==> src/rtl/idu_addr_if.sv <==
`default_nettype none
`timescale 1ns/1ps
// ============================================================================
// Module  : idu_addr_if
// Purpose : Bus-side signals of the increment/decrement unit and address
//           latch. The oam_bug signal exists only with IDU_OAM_BUG_EN defined.
// Revision: 1.0 - initial release
// ============================================================================
interface idu_addr_if;
    logic [7:0]  abus;
    logic [7:0]  cbus;
    logic [7:0]  dbus;
    logic        sel_ab;
    logic        sel_cd;
    logic        ld_addr;
    logic        inc;
    logic        dec;
    logic        stall;
    logic [15:0] A;
    logic [7:0]  adl;
    logic [7:0]  adh;
    logic        res_valid;
    logic        idu_cy;
    logic        sel_err;
`ifdef IDU_OAM_BUG_EN
    logic        oam_bug;

    modport master (
        output abus, cbus, dbus, sel_ab, sel_cd, ld_addr, inc, dec, stall,
        input  A, adl, adh, res_valid, idu_cy, sel_err, oam_bug
    );
    modport slave (
        input  abus, cbus, dbus, sel_ab, sel_cd, ld_addr, inc, dec, stall,
        output A, adl, adh, res_valid, idu_cy, sel_err, oam_bug
    );
`else
    modport master (
        output abus, cbus, dbus, sel_ab, sel_cd, ld_addr, inc, dec, stall,
        input  A, adl, adh, res_valid, idu_cy, sel_err
    );
    modport slave (
        input  abus, cbus, dbus, sel_ab, sel_cd, ld_addr, inc, dec, stall,
        output A, adl, adh, res_valid, idu_cy, sel_err
    );
`endif
endinterface
`default_nettype wire

==> src/rtl/idu_addr.sv <==
`default_nettype none
`timescale 1ns/1ps
// ============================================================================
// Module  : idu_addr
// Purpose : Two-stage increment/decrement unit with external address latch.
//           Optional OAM corruption flag under macro IDU_OAM_BUG_EN.
// Revision: 1.0 - initial release
// ============================================================================
module idu_addr #(
    parameter logic [15:0] RESET_ADDR = 16'h0000
) (
    input  wire logic   CLK,
    input  wire logic   SYNC_RES,
    idu_addr_if.slave   bus
);

    logic [15:0] a_q,         a_d;
    logic [15:0] res_q,       res_d;
    logic [1:0]  op_q,        op_d;
    logic        v1_q,        v1_d;
    logic        res_valid_q, res_valid_d;
    logic        idu_cy_q,    idu_cy_d;
    logic        sel_err_q,   sel_err_d;
`ifdef IDU_OAM_BUG_EN
    logic        oam_bug_q,   oam_bug_d;
`endif

    logic [7:0]  w_lo;
    logic        w_inc_only;
    logic        w_dec_only;
    logic [15:0] w_sum;
    logic        w_cy;
    logic        w_illegal;

    // Buses carry complemented data; a double select is the wired-AND of both.
    always_comb begin
        w_lo = 8'h00;
        if (bus.sel_ab && bus.sel_cd)
            w_lo = ~(bus.abus & bus.cbus);
        else if (bus.sel_ab)
            w_lo = ~bus.abus;
        else if (bus.sel_cd)
            w_lo = ~bus.cbus;
    end

    assign w_inc_only = (op_q == 2'b10);
    assign w_dec_only = (op_q == 2'b01);
    assign w_sum      = w_inc_only ? (a_q + 16'd1) :
                        w_dec_only ? (a_q - 16'd1) : a_q;
    assign w_cy       = (w_inc_only && (a_q == 16'hFFFF)) ||
                        (w_dec_only && (a_q == 16'h0000));
    assign w_illegal  = (bus.sel_ab && bus.sel_cd) || (bus.inc && bus.dec);

    always_comb begin
        a_d         = a_q;
        res_d       = res_q;
        op_d        = op_q;
        v1_d        = v1_q;
        res_valid_d = 1'b0;
        idu_cy_d    = idu_cy_q;
        sel_err_d   = sel_err_q;
`ifdef IDU_OAM_BUG_EN
        oam_bug_d   = 1'b0;
`endif
        if (!bus.stall) begin
            idu_cy_d = 1'b0;
            v1_d     = bus.ld_addr;
            if (bus.ld_addr) begin
                a_d  = {~bus.dbus, w_lo};
                op_d = {bus.inc, bus.dec};
                if (w_illegal)
                    sel_err_d = 1'b1;
            end
            // Stage 2 works from the address captured on the previous edge.
            if (v1_q) begin
                res_d       = w_sum;
                res_valid_d = 1'b1;
                idu_cy_d    = w_cy;
`ifdef IDU_OAM_BUG_EN
                oam_bug_d   = (w_inc_only || w_dec_only) && (a_q[15:8] == 8'hFE);
`endif
            end
        end
    end

    always_ff @(posedge CLK) begin
        if (SYNC_RES) begin
            a_q         <= RESET_ADDR;
            res_q       <= RESET_ADDR;
            op_q        <= 2'b00;
            v1_q        <= 1'b0;
            res_valid_q <= 1'b0;
            idu_cy_q    <= 1'b0;
            sel_err_q   <= 1'b0;
`ifdef IDU_OAM_BUG_EN
            oam_bug_q   <= 1'b0;
`endif
        end else begin
            a_q         <= a_d;
            res_q       <= res_d;
            op_q        <= op_d;
            v1_q        <= v1_d;
            res_valid_q <= res_valid_d;
            idu_cy_q    <= idu_cy_d;
            sel_err_q   <= sel_err_d;
`ifdef IDU_OAM_BUG_EN
            oam_bug_q   <= oam_bug_d;
`endif
        end
    end

    assign bus.A         = a_q;
    assign bus.adl       = res_q[7:0];
    assign bus.adh       = res_q[15:8];
    assign bus.res_valid = res_valid_q;
    assign bus.idu_cy    = idu_cy_q;
    assign bus.sel_err   = sel_err_q;
`ifdef IDU_OAM_BUG_EN
    assign bus.oam_bug   = oam_bug_q;
`endif

endmodule
`default_nettype wire

==> src/flat_wrapper.sv <==
// flat-port wrapper written by rule: the top's interface ports become plain ports
module idu_addr_flat 
#(
    parameter logic [15:0] RESET_ADDR = 16'h0000
)
  (CLK, SYNC_RES, bus_abus, bus_cbus, bus_dbus, bus_sel_ab, bus_sel_cd, bus_ld_addr, bus_inc, bus_dec, bus_stall, bus_A, bus_adl, bus_adh, bus_res_valid, bus_idu_cy, bus_sel_err);
  idu_addr_if bus_i ();
  input  wire logic CLK;
  input  wire logic SYNC_RES;
  input wire logic [$bits(bus_i.abus)-1:0] bus_abus;
  input wire logic [$bits(bus_i.cbus)-1:0] bus_cbus;
  input wire logic [$bits(bus_i.dbus)-1:0] bus_dbus;
  input wire logic [$bits(bus_i.sel_ab)-1:0] bus_sel_ab;
  input wire logic [$bits(bus_i.sel_cd)-1:0] bus_sel_cd;
  input wire logic [$bits(bus_i.ld_addr)-1:0] bus_ld_addr;
  input wire logic [$bits(bus_i.inc)-1:0] bus_inc;
  input wire logic [$bits(bus_i.dec)-1:0] bus_dec;
  input wire logic [$bits(bus_i.stall)-1:0] bus_stall;
  output wire logic [$bits(bus_i.A)-1:0] bus_A;
  output wire logic [$bits(bus_i.adl)-1:0] bus_adl;
  output wire logic [$bits(bus_i.adh)-1:0] bus_adh;
  output wire logic [$bits(bus_i.res_valid)-1:0] bus_res_valid;
  output wire logic [$bits(bus_i.idu_cy)-1:0] bus_idu_cy;
  output wire logic [$bits(bus_i.sel_err)-1:0] bus_sel_err;
  assign bus_i.abus = bus_abus;
  assign bus_i.cbus = bus_cbus;
  assign bus_i.dbus = bus_dbus;
  assign bus_i.sel_ab = bus_sel_ab;
  assign bus_i.sel_cd = bus_sel_cd;
  assign bus_i.ld_addr = bus_ld_addr;
  assign bus_i.inc = bus_inc;
  assign bus_i.dec = bus_dec;
  assign bus_i.stall = bus_stall;
  assign bus_A = bus_i.A;
  assign bus_adl = bus_i.adl;
  assign bus_adh = bus_i.adh;
  assign bus_res_valid = bus_i.res_valid;
  assign bus_idu_cy = bus_i.idu_cy;
  assign bus_sel_err = bus_i.sel_err;
  idu_addr #(.RESET_ADDR(RESET_ADDR)) u_core (.CLK(CLK), .SYNC_RES(SYNC_RES), .bus(bus_i));
endmodule
==> config.mk <==
export PLATFORM = asap7
export DESIGN_NAME = idu_addr_flat
export DESIGN_NICKNAME = d
export VERILOG_FILES = /design/src/rtl/idu_addr_if.sv /design/src/rtl/idu_addr.sv /design/src/flat_wrapper.sv
export SDC_FILE = /design/constraint.sdc
export NUM_CORES = 1
export LEC_CHECK = 0
export BUFFER_PORTS_ARGS = -buffer_cell BUFx3_ASAP7_75t_R
export CAP_MARGIN = 20
export CORE_MARGIN = 3
export CORE_UTILIZATION = 55
export CORNER = WC
export DETAILED_ROUTE_END_ITERATION = 10
export GPL_TIMING_DRIVEN = 1
export PLACE_DENSITY = 0.8
export RECOVER_POWER = 50
export SYNTH_ARGS = -nofsm -noshare
export SYNTH_HDL_FRONTEND = slang
export SYNTH_SLANG_ARGS = --single-unit
==> constraint.sdc <==
# times in ps, capacitances in fF
create_clock -name CLK -period 560 [get_ports CLK]
set_clock_uncertainty 20 [all_clocks]
set_input_delay 84 -clock CLK [delete_from_list [all_inputs] [get_ports CLK]]
set_output_delay 84 -clock CLK [all_outputs]
set_load 5 [all_outputs]
==> asap7_excerpts/config.mk <==
# From asap7/config.mk (excerpt)
# The design's config.mk overrides what is set with ?=.
export DONT_USE_CELLS          = *x1p*_ASAP7* *xp*_ASAP7*
export DONT_USE_CELLS          += SDF* ICG*
export IO_PLACER_H             ?= M4
export IO_PLACER_V             ?= M5
export MIN_ROUTING_LAYER       ?= M2
export MIN_CLK_ROUTING_LAYER   ?= M4
export MAX_ROUTING_LAYER       ?= M7
==> asap7_excerpts/tech.lef <==
# From asap7/lef/asap7_tech_1x_201209.lef (excerpt)
LAYER M2
  TYPE ROUTING ;
  DIRECTION HORIZONTAL ;
  WIDTH 0.018 ;
  PITCH 0.045 0.036 ;
END M2
LAYER M3
  TYPE ROUTING ;
  DIRECTION VERTICAL ;
  PITCH 0.036 ;
  WIDTH 0.018 ;
END M3
LAYER M4
  TYPE ROUTING ;
  DIRECTION HORIZONTAL ;
  PITCH 0.048 ;
  WIDTH 0.024 ;
END M4
LAYER M5
  TYPE ROUTING ;
  DIRECTION VERTICAL ;
  PITCH 0.048 ;
  WIDTH 0.024 ;
END M5
LAYER M6
  TYPE ROUTING ;
  DIRECTION HORIZONTAL ;
  PITCH 0.064 ;
  WIDTH 0.032 ;
END M6
LAYER M7
  TYPE ROUTING ;
  DIRECTION VERTICAL ;
  PITCH 0.064 ;
  WIDTH 0.032 ;
  TYPE ROUTING ;
  DIRECTION VERTICAL ;
END M7
# From asap7/lef/asap7sc7p5t_28_R_1x_220121a.lef (excerpt)
SITE asap7sc7p5t
  CLASS CORE ;
  SIZE 0.054 BY 0.270 ;
END asap7sc7p5t
==> asap7_excerpts/setRC.tcl <==
# From asap7/setRC.tcl (excerpt)
# Resistance in kohm and capacitance in fF, per um of wire. Final timing uses extracted values instead.
set_layer_rc -layer M2 -resistance 4.62311E-02 -capacitance 1.84542E-01
set_layer_rc -layer M3 -resistance 3.63251E-02 -capacitance 1.53955E-01
set_layer_rc -layer M4 -resistance 2.03083E-02 -capacitance 1.89434E-01
set_layer_rc -layer M5 -resistance 1.93005E-02 -capacitance 1.71593E-01
set_layer_rc -layer M6 -resistance 1.18619E-02 -capacitance 1.76146E-01
set_layer_rc -layer M7 -resistance 1.25311E-02 -capacitance 1.47030E-01
set_wire_rc -signal -resistance 3.23151E-02 -capacitance 1.73323E-01
set_wire_rc -clock -resistance 5.13971E-02 -capacitance 1.44549E-01
==> asap7_excerpts/cells.lib <==
/* An excerpt, not the whole library; the values are those that the flow read. Cells: for some kinds
   of gate, the type with the most total area after synthesis (run 1). It also covers part of the
   worst setup path after layout (run 1). Some of that path's arcs have their delay table, with only
   the index points near the path's slews and loads. Where several tables fit an arc's edges, the
   slowest sets its delay; tables that set no delay on this path are left out. The other tables are
   samples, cut to their first index points. Units and nominal conditions, the same in each file,
   are given once. Everything else is left out. */
/* asap7/lib/NLDM/asap7sc7p5t_AO_RVT_SS_nldm_211120.lib.gz */
library (asap7sc7p5t_AO_RVT_SS_nldm_211120) {
  delay_model : table_lookup;
  capacitive_load_unit (1,ff);
  leakage_power_unit : "1pW";
  time_unit : "1ps";
  voltage_unit : "1V";
  input_threshold_pct_fall : 50;
  input_threshold_pct_rise : 50;
  nom_temperature : 100;
  nom_voltage : 0.63;
  output_threshold_pct_fall : 50;
  output_threshold_pct_rise : 50;
  slew_lower_threshold_pct_fall : 10;
  slew_lower_threshold_pct_rise : 10;
  slew_upper_threshold_pct_fall : 90;
  slew_upper_threshold_pct_rise : 90;
  operating_conditions (PVT_0P63V_100C) {
    process : 1;
    temperature : 100;
    voltage : 0.63;
  }
  lu_table_template (delay_template_7x7_x1) {
    variable_1 : input_net_transition;
    variable_2 : total_output_net_capacitance;
  }
  cell (AO32x1_ASAP7_75t_R) {
    area : 0.11664;
    pin (Y) {
      direction : output;
      function : "(A1 * A2 * A3) + (B1 * B2)";
      max_capacitance : 46.08;
      timing () {
        related_pin : "A2";
        timing_sense : positive_unate;
        timing_type : combinational;
        when : "(A1 * A3 * B1 * !B2)";
        cell_rise (delay_template_7x7_x1) {
          index_1 ("20, 40, 80, 160");
          index_2 ("5.76, 11.52");
          values ( \
            "71.7593, 108.837", \
            "76.7396, 113.823", \
            "85.0961, 122.218", \
            "96.9493, 134.252" \
          );
        }
      }
    }
    pin (A1) {
      direction : input;
      capacitance : 0.466978;
    }
    pin (A2) {
      direction : input;
      capacitance : 0.382854;
    }
    pin (A3) {
      direction : input;
      capacitance : 0.431154;
    }
    pin (B1) {
      direction : input;
      capacitance : 0.415392;
    }
    pin (B2) {
      direction : input;
      capacitance : 0.373094;
    }
  }
}
/* asap7/lib/NLDM/asap7sc7p5t_INVBUF_RVT_SS_nldm_220122.lib.gz */
library (asap7sc7p5t_INVBUF_RVT_SS_nldm_211120) {
  lu_table_template (delay_template_7x7_x1) {
    variable_1 : input_net_transition;
    variable_2 : total_output_net_capacitance;
  }
  cell (BUFx2_ASAP7_75t_R) {
    area : 0.0729;
    leakage_power () {
      value : 1885.9;
    }
    pin (Y) {
      direction : output;
      function : "A";
      max_capacitance : 92.16;
    }
    pin (A) {
      direction : input;
      capacitance : 0.5065;
    }
  }
  cell (INVx2_ASAP7_75t_R) {
    area : 0.05832;
    pin (Y) {
      direction : output;
      function : "!A";
      max_capacitance : 92.16;
      timing () {
        related_pin : "A";
        timing_sense : negative_unate;
        timing_type : combinational;
        cell_rise (delay_template_7x7_x1) {
          index_1 ("40, 80, 160");
          index_2 ("2.88, 5.76");
          values ( \
            "26.0429, 36.1645", \
            "34.8508, 49.1032", \
            "46.119, 65.9546" \
          );
        }
      }
    }
    pin (A) {
      direction : input;
      capacitance : 1.10936;
    }
  }
}
/* asap7/lib/NLDM/asap7sc7p5t_OA_RVT_SS_nldm_211120.lib.gz */
library (asap7sc7p5t_OA_RVT_SS_nldm_211120) {
  cell (OA211x2_ASAP7_75t_R) {
    area : 0.11664;
    leakage_power () {
      value : 2244.72;
    }
    pin (Y) {
      direction : output;
      function : "(A1 * B * C) + (A2 * B * C)";
      max_capacitance : 92.16;
    }
    pin (A1) {
      direction : input;
      capacitance : 0.452518;
    }
    pin (A2) {
      direction : input;
      capacitance : 0.481403;
    }
    pin (B) {
      direction : input;
      capacitance : 0.364942;
    }
    pin (C) {
      direction : input;
      capacitance : 0.375156;
    }
  }
}
/* asap7/lib/NLDM/asap7sc7p5t_SEQ_RVT_SS_nldm_220123.lib */
library (asap7sc7p5t_SEQ_RVT_SS_nldm_220123) {
  lu_table_template (delay_template_7x7) {
    variable_1 : input_net_transition;
    variable_2 : total_output_net_capacitance;
  }
  power_lut_template (passive_power_template_7x1) {
    variable_1 : input_transition_time;
  }
  cell (DFFHQNx1_ASAP7_75t_R) {
    area : 0.2916;
    leakage_power () {
      value : 3148.24;
    }
    pin (QN) {
      direction : output;
      function : "IQN";
      max_capacitance : 46.08;
      timing () {
        related_pin : "CLK";
        timing_sense : non_unate;
        timing_type : rising_edge;
        cell_fall (delay_template_7x7) {
          index_1 ("40, 80");
          index_2 ("2.88, 5.76, 11.52, 23.04");
          values ( \
            "102.591, 121.647, 152.842, 209.916", \
            "113.216, 132.27, 163.476, 220.554" \
          );
        }
      }
    }
    pin (CLK) {
      direction : input;
      capacitance : 0.446638;
      internal_power () {
        when : "(!D * !QN)";
        fall_power (passive_power_template_7x1) {
          index_1 ("5, 10");
          values ( \
            "0.451302, 0.449199" \
          );
        }
      }
    }
    pin (D) {
      direction : input;
      capacitance : 0.524726;
    }
    ff (IQN,IQNN) {
      clocked_on : "CLK";
      next_state : "!D";
    }
  }
}
/* asap7/lib/NLDM/asap7sc7p5t_SIMPLE_RVT_SS_nldm_211120.lib.gz */
library (asap7sc7p5t_SIMPLE_RVT_SS_nldm_211120) {
  lu_table_template (delay_template_7x7_x1) {
    variable_1 : input_net_transition;
    variable_2 : total_output_net_capacitance;
  }
  cell (AND5x1_ASAP7_75t_R) {
    area : 0.11664;
    pin (Y) {
      direction : output;
      function : "(A * B * C * D * E)";
      max_capacitance : 368.64;
      timing () {
        related_pin : "D";
        timing_sense : positive_unate;
        timing_type : combinational;
        cell_rise (delay_template_7x7_x1) {
          index_1 ("80, 160, 320");
          index_2 ("5.76, 11.52");
          values ( \
            "104.178, 141.967", \
            "114.341, 152.516", \
            "129.3, 167.793" \
          );
        }
      }
    }
    pin (A) {
      direction : input;
      capacitance : 0.481024;
    }
    pin (B) {
      direction : input;
      capacitance : 0.433086;
    }
    pin (C) {
      direction : input;
      capacitance : 0.431762;
    }
    pin (D) {
      direction : input;
      capacitance : 0.431474;
    }
    pin (E) {
      direction : input;
      capacitance : 0.469494;
    }
  }
  cell (OR3x2_ASAP7_75t_R) {
    area : 0.10206;
    pin (Y) {
      direction : output;
      function : "(A) + (B) + (C)";
      max_capacitance : 92.16;
      timing () {
        related_pin : "B";
        timing_sense : positive_unate;
        timing_type : combinational;
        cell_rise (delay_template_7x7_x1) {
          index_1 ("10, 20, 40, 80");
          index_2 ("1.44, 2.88, 5.76");
          values ( \
            "24.3439, 29.5074, 39.092", \
            "28.1141, 33.2591, 42.8386", \
            "34.8004, 39.9658, 49.5335", \
            "44.31, 49.6484, 59.251" \
          );
        }
      }
    }
    pin (A) {
      direction : input;
      capacitance : 0.54974;
    }
    pin (B) {
      direction : input;
      capacitance : 0.50876;
    }
    pin (C) {
      direction : input;
      capacitance : 0.538296;
    }
  }
}
# --- Use of the excerpt's cells after synthesis (run 1) ---
synth_cell_usage:
  columns: ["lib_cell", "count", "total_area_um2"]
  rows:
  - ["DFFHQNx1", 38, 11.081]
  - ["OA211x2", 28, 3.266]
  - ["BUFx2", 34, 2.479]
  - ["AND5x1", 6, 0.700]
  - ["AO32x1", 5, 0.583]
  - ["OR3x2", 3, 0.306]
  - ["INVx2", 3, 0.175]
  - ["other types (31)", 186, 16.825]
  - ["all cells", 303, 35.415]

# --- Cell delays on the worst setup path of the routed design (run 1) ---
# With extracted wires. A load is pins plus wire; the timer also models wire resistance, so a delay can differ from the table's value at that load.
layout_path_start:
  path_type: "register to register"
  launch_clk_at_ps: 80.5
layout_path_arcs:
  columns: ["lib_cell", "arc", "edge_in_out", "wire_delay_in_ps", "input_transition_ps", "fanout", "load_cap_fF", "cell_delay_ps", "t_out_ps"]
  rows:
  - ["DFFHQNx1", "CLK->QN", "rise->fall", 0.0, 58.0, 7, 6.13, 128.2, 208.7]
  - ["INVx2", "A->Y", "fall->rise", 0.4, 87.1, 8, 4.85, 45.8, 254.9]
  - ["AND4x2", "A->Y", "rise->rise", 0.1, 58.5, 7, 5.05, 78.8, 333.8]
  - ["AO32x1", "A2->Y", "rise->rise", 0.2, 53.8, 9, 8.31, 95.1, 429.1]
  - ["AND5x1", "D->Y", "rise->rise", 2.1, 131.5, 1, 0.66, 77.1, 508.2]
  - ["OR3x2", "B->Y", "rise->rise", 0.1, 27.9, 1, 0.56, 27.6, 535.9]
layout_capture:
  arrival_time_ps: 535.9
  t_required_ps: 601.8
  path_slack_ps: 65.8

==> run metrics, run 1 <==
routed wire length 821 um; crit path to u_core.res_q[11]$_SDFFE_PP0P_; fillers 337; crit path kind register to register; total grt overflow 0; CTS tree done; synth top area cells DFFHQNx1 31%, OA211x2 9.2%, BUFx2 7.0%; Final Worst Setup Slack 65.8 ps; fin. max-slew vios 0; CP Launch Point u_core.op_q[0]$_SDFFE_PP0P_; GR Util M4 5.15%; Lkg Pwr 527 nW; Setup TNS 0 ps; final hold violations 0; Crit. path cell count 5; vias in the first global route 2494; GR peak layer M2; number of synthesized register bits 38; M3 usage 9.04%; crit path DAT 536 ps; # H-tree levels 2; Avg Synthesized Cell Area 0.117 um^2; layout cell share with drive strength beyond 1 41.8%; Storage cell area 11.1 um^2; asr flop ratio synth 0%; Final nets 373; Worst R2R Setup Slack 66 ps; gpl congestion 0.523; I/O Buffers 66; post-CTS setup buffer count 0; R2R cell count 5; io pins 67; maximum clock insertion buffer count 2; vias 2731; top-count cell post-synth INVx1; Worst IR Drop VDD 1.59 mV; r2r startpoint u_core.op_q[0]$_SDFFE_PP0P_; CP cell instances INVx2 -> AND4x2 -> AO32x1 -> AND5x1 -> OR3x2; DRT antenna net count 0; pre-CTS WS 79.5 ps; Root Driver BUFx2; drt drc 0; CP max stage cell DFFHQNx1; Via-to-Cell Ratio 6.86; CTS sink count 38; outcome finished clean; GRT Overall Usage 4.97%; Critical Path Sink Type register; DR pass1 iterations 4; Starting Density 58.6%; min cycle time layout 494 ps; CP bufs+invs 1; global-route wire length before repair 1.26 mm; Hold Buf Count CTS 0; worst min path class input port to register; worst path required time 602 ps; P per Cell Area 3720 nW/um^2; die area 197 um^2; die height 14.0 um; FMAX 2.02 GHz; number of core rows 28; post-cts resize count 0; number of synthesis warnings 1; post-DP HPWL 679 um; M2 usage 9.06%; Synth top area share 31.3%; Cell Area, Synth 35.4 um^2; Post-Syn Nets 335; average wire per standard cell 2.06 um; period utilisation layout 88.2%; cell taking the most area after synthesis DFFHQNx1; Area Overhead vs Synth 14.4%; Worst slew margin 43.8%; critical path's top delay family simple AND/OR/NAND/NOR gates; Final Cell Area 40.5 um^2; crit path launch type register; Distinct cells, synth 38; number of max-cap violations 0; FF-to-FF End u_core.res_q[11]$_SDFFE_PP0P_; RSZ-0062 raised after global routing false; cell count after synthesis 303; register area share after synthesis 31.3%; Main synth FF type DFFHQNx1; Final setup viols 0; initial drt markers 132; Max Fanout on Critical Path 9; core area 60.4 um^2; Multi-input gate area 18.5 um^2; Worst-Margin Slew 180 ps; Worst-Skew Late Latency 81 ps; largest net degree at the start of global routing 26; Die Width 14.0 um; CTS clk-pin slew, worst paths 58 ps; Max stage delay on crit path 128 ps; placed cell areas 39.9 um^2; most frequent cells after synthesis 56 x INVx1, 38 x DFFHQNx1, 34 x BUFx2; Ant. Diodes 0; TritonCTS Buffers 5
## power by group
part	leakage, nW	switching [mW]	total [mW]	internal [mW]
Clock	14.3	0.0211	0.0406	0.0195
Combinational	411	0.0201	0.0390	0.0185
Sequential	101	0.00401	0.0710	0.0669
Total	527	0.0452	0.151	0.105
## worst register-to-register path: stages (launching register included)
cell and delay [ps]:
DFFHQNx1 128, INVx2 46, AND4x2 79, AO32x1 95
AND5x1 79, OR3x2 28
## through the flow
step	std cells	power, mW	util [%]	hold WS, ps
floorplan	303	0.105	-	72.5
global placement	390	0.113	66.1	74.3
detailed placement	390	0.113	66.1	77.2
CTS	398	0.152	67.5	15.7
global route	398	0.155	67.1	17.5
finish	398	0.151	67.1	21.4
## routing by layer
metal,vias to the layer above,routed length (um)
M7,-,0
M6,0,0
M5,2,31
M4,34,177
M3,204,352
M2,1397,258
M1,1094,-
## kinds of logic after synthesis
family                    Yosys count  synth area share [%]
and+or+nand+nor                    86                  23.8
AOI/OAI and AO/OA                  71                  23.8
DFF                                38                  31.3
buffers and inverters              98                  16.5
xor gates and xnor gates           10                  4.57
## flip-flops by register name, indices dropped and copies added (netlist names)
name and cells:
u_core.bus.sel_err 1, u_core.bus.res_valid 1, u_core.v1_q 1, u_core.bus.idu_cy 1, u_core.op_q 2, u_core.res_q 16
u_core.bus.A 16
## worst min path at each step
stage | start | cells past startpoint | slack (ps) | end
floorplan | u_core.bus.idu_cy$_SDFFE_PP0N_ | 2 | 73 | u_core.bus.idu_cy$_SDFFE_PP0N_
global placement | u_core.bus.idu_cy$_SDFFE_PP0N_ | 2 | 74 | u_core.bus.idu_cy$_SDFFE_PP0N_
detailed placement | u_core.res_q[8]$_SDFFE_PP0P_ | 2 | 77 | u_core.res_q[8]$_SDFFE_PP0P_
CTS | bus_stall | 3 | 16 | u_core.bus.res_valid$_SDFF_PP0_
global route | bus_dec | 2 | 18 | u_core.op_q[0]$_SDFFE_PP0P_
finish | bus_stall | 3 | 21 | u_core.bus.res_valid$_SDFF_PP0_
## layout make-up
type,count,share of cell area [%]
flip-flops and latches,38,27.3
repair buffers,69,14.2
inverters,60,6.73
multi-input cells,167,45.6
well taps,56,4.03
clock inverters,1,0.180
clock buffers,7,1.91
## placed cells by master (no fill, tap or decap), types with 3 or more instances in the layout
cell type	synthesis	final
AOI21x1	7	7
NAND3x1	3	3
XNOR2x2	8	8
AND5x1	6	6
OR4x1	4	4
OA21x2	8	8
AO32x1	5	5
BUFx2	34	25
AO221x1	8	8
OR3x2	3	3
AND4x1	4	4
NOR2x1	8	8
OR3x1	17	17
INVx2	3	3
AND2x2	6	6
AO21x1	7	7
DFFHQNx1	38	38
BUFx3	1	49
NAND2x1	19	19
INVx1	56	56
OA211x2	28	28
AND3x1	11	11
Power figures use the tool's default switching activity.
==> run 2, diff against run 1 <==
Settings changed: CORE_UTILIZATION 55 to 30, PLACE_DENSITY 0.8 to 0.49.
==> run 2 against run 1 <==
Net effect:
- register-to-register slack lost 9 ps
- wire length grew 12%
- critical path type unchanged
- power grew 11%
- die area grew 45%
==> run metrics, run 2 (synthesis results as in run 1) <==
core area 114 um^2 (+88%); post-cts resize count 0 (unchanged); Final nets 372 (-0.27%); Root Driver BUFx4; DR pass1 iterations 4 (unchanged); period utilisation layout 89.8% (+1.6 points); fin. max-slew vios 0 (unchanged); outcome finished clean; final hold violations 0 (unchanged); Starting Density 31.1% (-27 points); Hold Buf Count CTS 0 (unchanged); post-DP HPWL 755 um (+11%); maximum clock insertion buffer count 2 (unchanged); Ant. Diodes 0 (unchanged); DRT antenna net count 0 (unchanged); die height 16.9 um (+20%); vias in the first global route 2429 (-2.6%); I/O Buffers 66 (unchanged); CTS tree done; CTS clk-pin slew, worst paths 37 ps (-21 ps); average wire per standard cell 2.19 um (+6.1%); GRT Overall Usage 3.77% (-1.2 points); number of core rows 39 (+39%); CTS sink count 38 (unchanged); initial drt markers 67 (-49%); FMAX 1.99 GHz (-1.8%); global-route wire length before repair 1.36 mm (+7.6%); die area 284 um^2 (+45%); post-CTS setup buffer count 0 (unchanged); Max stage delay on crit path 140 ps (+12 ps); # H-tree levels 2 (unchanged); Max Fanout on Critical Path 9 (unchanged); Worst IR Drop VDD 1.14 mV (-28%); Final setup viols 0 (unchanged); commonest cells after routing, fill and taps aside 56 x INVx1, 49 x BUFx3, 38 x DFFHQNx1, 28 x OA211x2; worst min path class input port to register; vias 2722 (-0.33%); largest net degree at the start of global routing 26 (unchanged); drt drc 0 (unchanged); most common cell after layout, fill and taps aside INVx1; crit path launch type register; CP cell instances AND2x4 -> AND4x2 -> AO32x1 -> AND5x1 -> OR3x2; TritonCTS Buffers 5 (unchanged); CP max stage cell DFFHQNx1; Lkg Pwr 536 nW (+1.7%); Worst-Margin Slew 178 ps (-2.28 ps); routed wire length 917 um (+12%); pre-CTS WS 57.7 ps (-21.9 ps); worst path required time 604 ps (+2 ps); P per Cell Area 4030 nW/um^2 (+8.4%); Area Overhead vs Synth 17.2%; Worst slew margin 44.5% (+0.71 points); min cycle time layout 503 ps (+8.85 ps); RSZ-0062 raised after global routing false; Core Util, Final 36.5% (-31 points); Final Worst Setup Slack 57.0 ps (-8.85 ps); number of max-cap violations 0 (unchanged); Setup TNS 0 ps (unchanged); Worst-Skew Late Latency 81 ps (about the same); total grt overflow 0 (unchanged); fillers 602 (+79%); crit path kind register to register; layout cell share with drive strength beyond 1 41.6% (-0.17 points); Via-to-Cell Ratio 6.50 (-5.3%); Min Hold Slack 26.3 ps (+4.83 ps); Die Width 16.9 um (+20%); crit path DAT 547 ps (+11 ps); Critical Path Sink Type register; gpl congestion 0.588 (+12%); io pins 67 (unchanged)
run 2: critical path, delay by kind of cell, from the launching register on:
kind	cells	cell delay, ps
AO/OA/AOI/OAI	1	95
AND/OR/NAND/NOR	4	227
flip-flops	1	140
run 2: where the power goes:
| group | leakage [nW] | internal, mW | total [mW] | switching (mW) |
|---|---|---|---|---|
| combinational | 410 | 0.0184 | 0.0391 | 0.0202 |
| sequential | 101 | 0.0670 | 0.0713 | 0.00416 |
| clock | 24.3 | 0.0350 | 0.0569 | 0.0219 |
| total | 536 | 0.120 | 0.167 | 0.0463 |
run 2: final cells by class:
cell class                      count  area (um^2)  share of cell area (%)
Timing Repair Buffer               68         5.67                    13.7
Tap cell                           78         2.27                    5.48
Inverter                           60         2.73                    6.57
Sequential cell                    38         11.1                    26.7
Clock buffer                        8         1.27                    3.06
Multi-Input combinational cell    167         18.5                    44.5
run 2: final timing paths:
kind | endpoint | slack, ps | startpoint | cells past startpoint
min reg2reg | u_core.bus.idu_cy$_SDFFE_PP0N_ | 76 | u_core.bus.idu_cy$_SDFFE_PP0N_ | 2
max | u_core.res_q[11]$_SDFFE_PP0P_ | 57 | u_core.op_q[1]$_SDFFE_PP0P_ | 5
max reg2reg | u_core.res_q[11]$_SDFFE_PP0P_ | 57 | u_core.op_q[1]$_SDFFE_PP0P_ | 5
min | u_core.bus.res_valid$_SDFF_PP0_ | 26 | bus_stall | 3
run 2: routing by layer:
| layer | wire (um) | up-vias | global-route usage [%] |
|---|---|---|---|
| M1 | - | 1093 | - |
| M2 | 337 | 1412 | 7.49 |
| M3 | 393 | 181 | 6.65 |
| M4 | 136 | 36 | 2.83 |
| M5 | 49 | 0 | 1.65 |
| M6 | 0 | 0 | 0 |
| M7 | 0 | - | 0 |
run 2: per-stage QoR:
step                      total power [mW]  std cells  instance area (um^2)
final                                0.167        419                  41.5
after global routing                 0.172        419                  41.5
after CTS                            0.169        419                  41.8
after detailed placement             0.114        411                  40.5
after global placement               0.114        411                  40.5
after floorplan                      0.105        303                  35.4
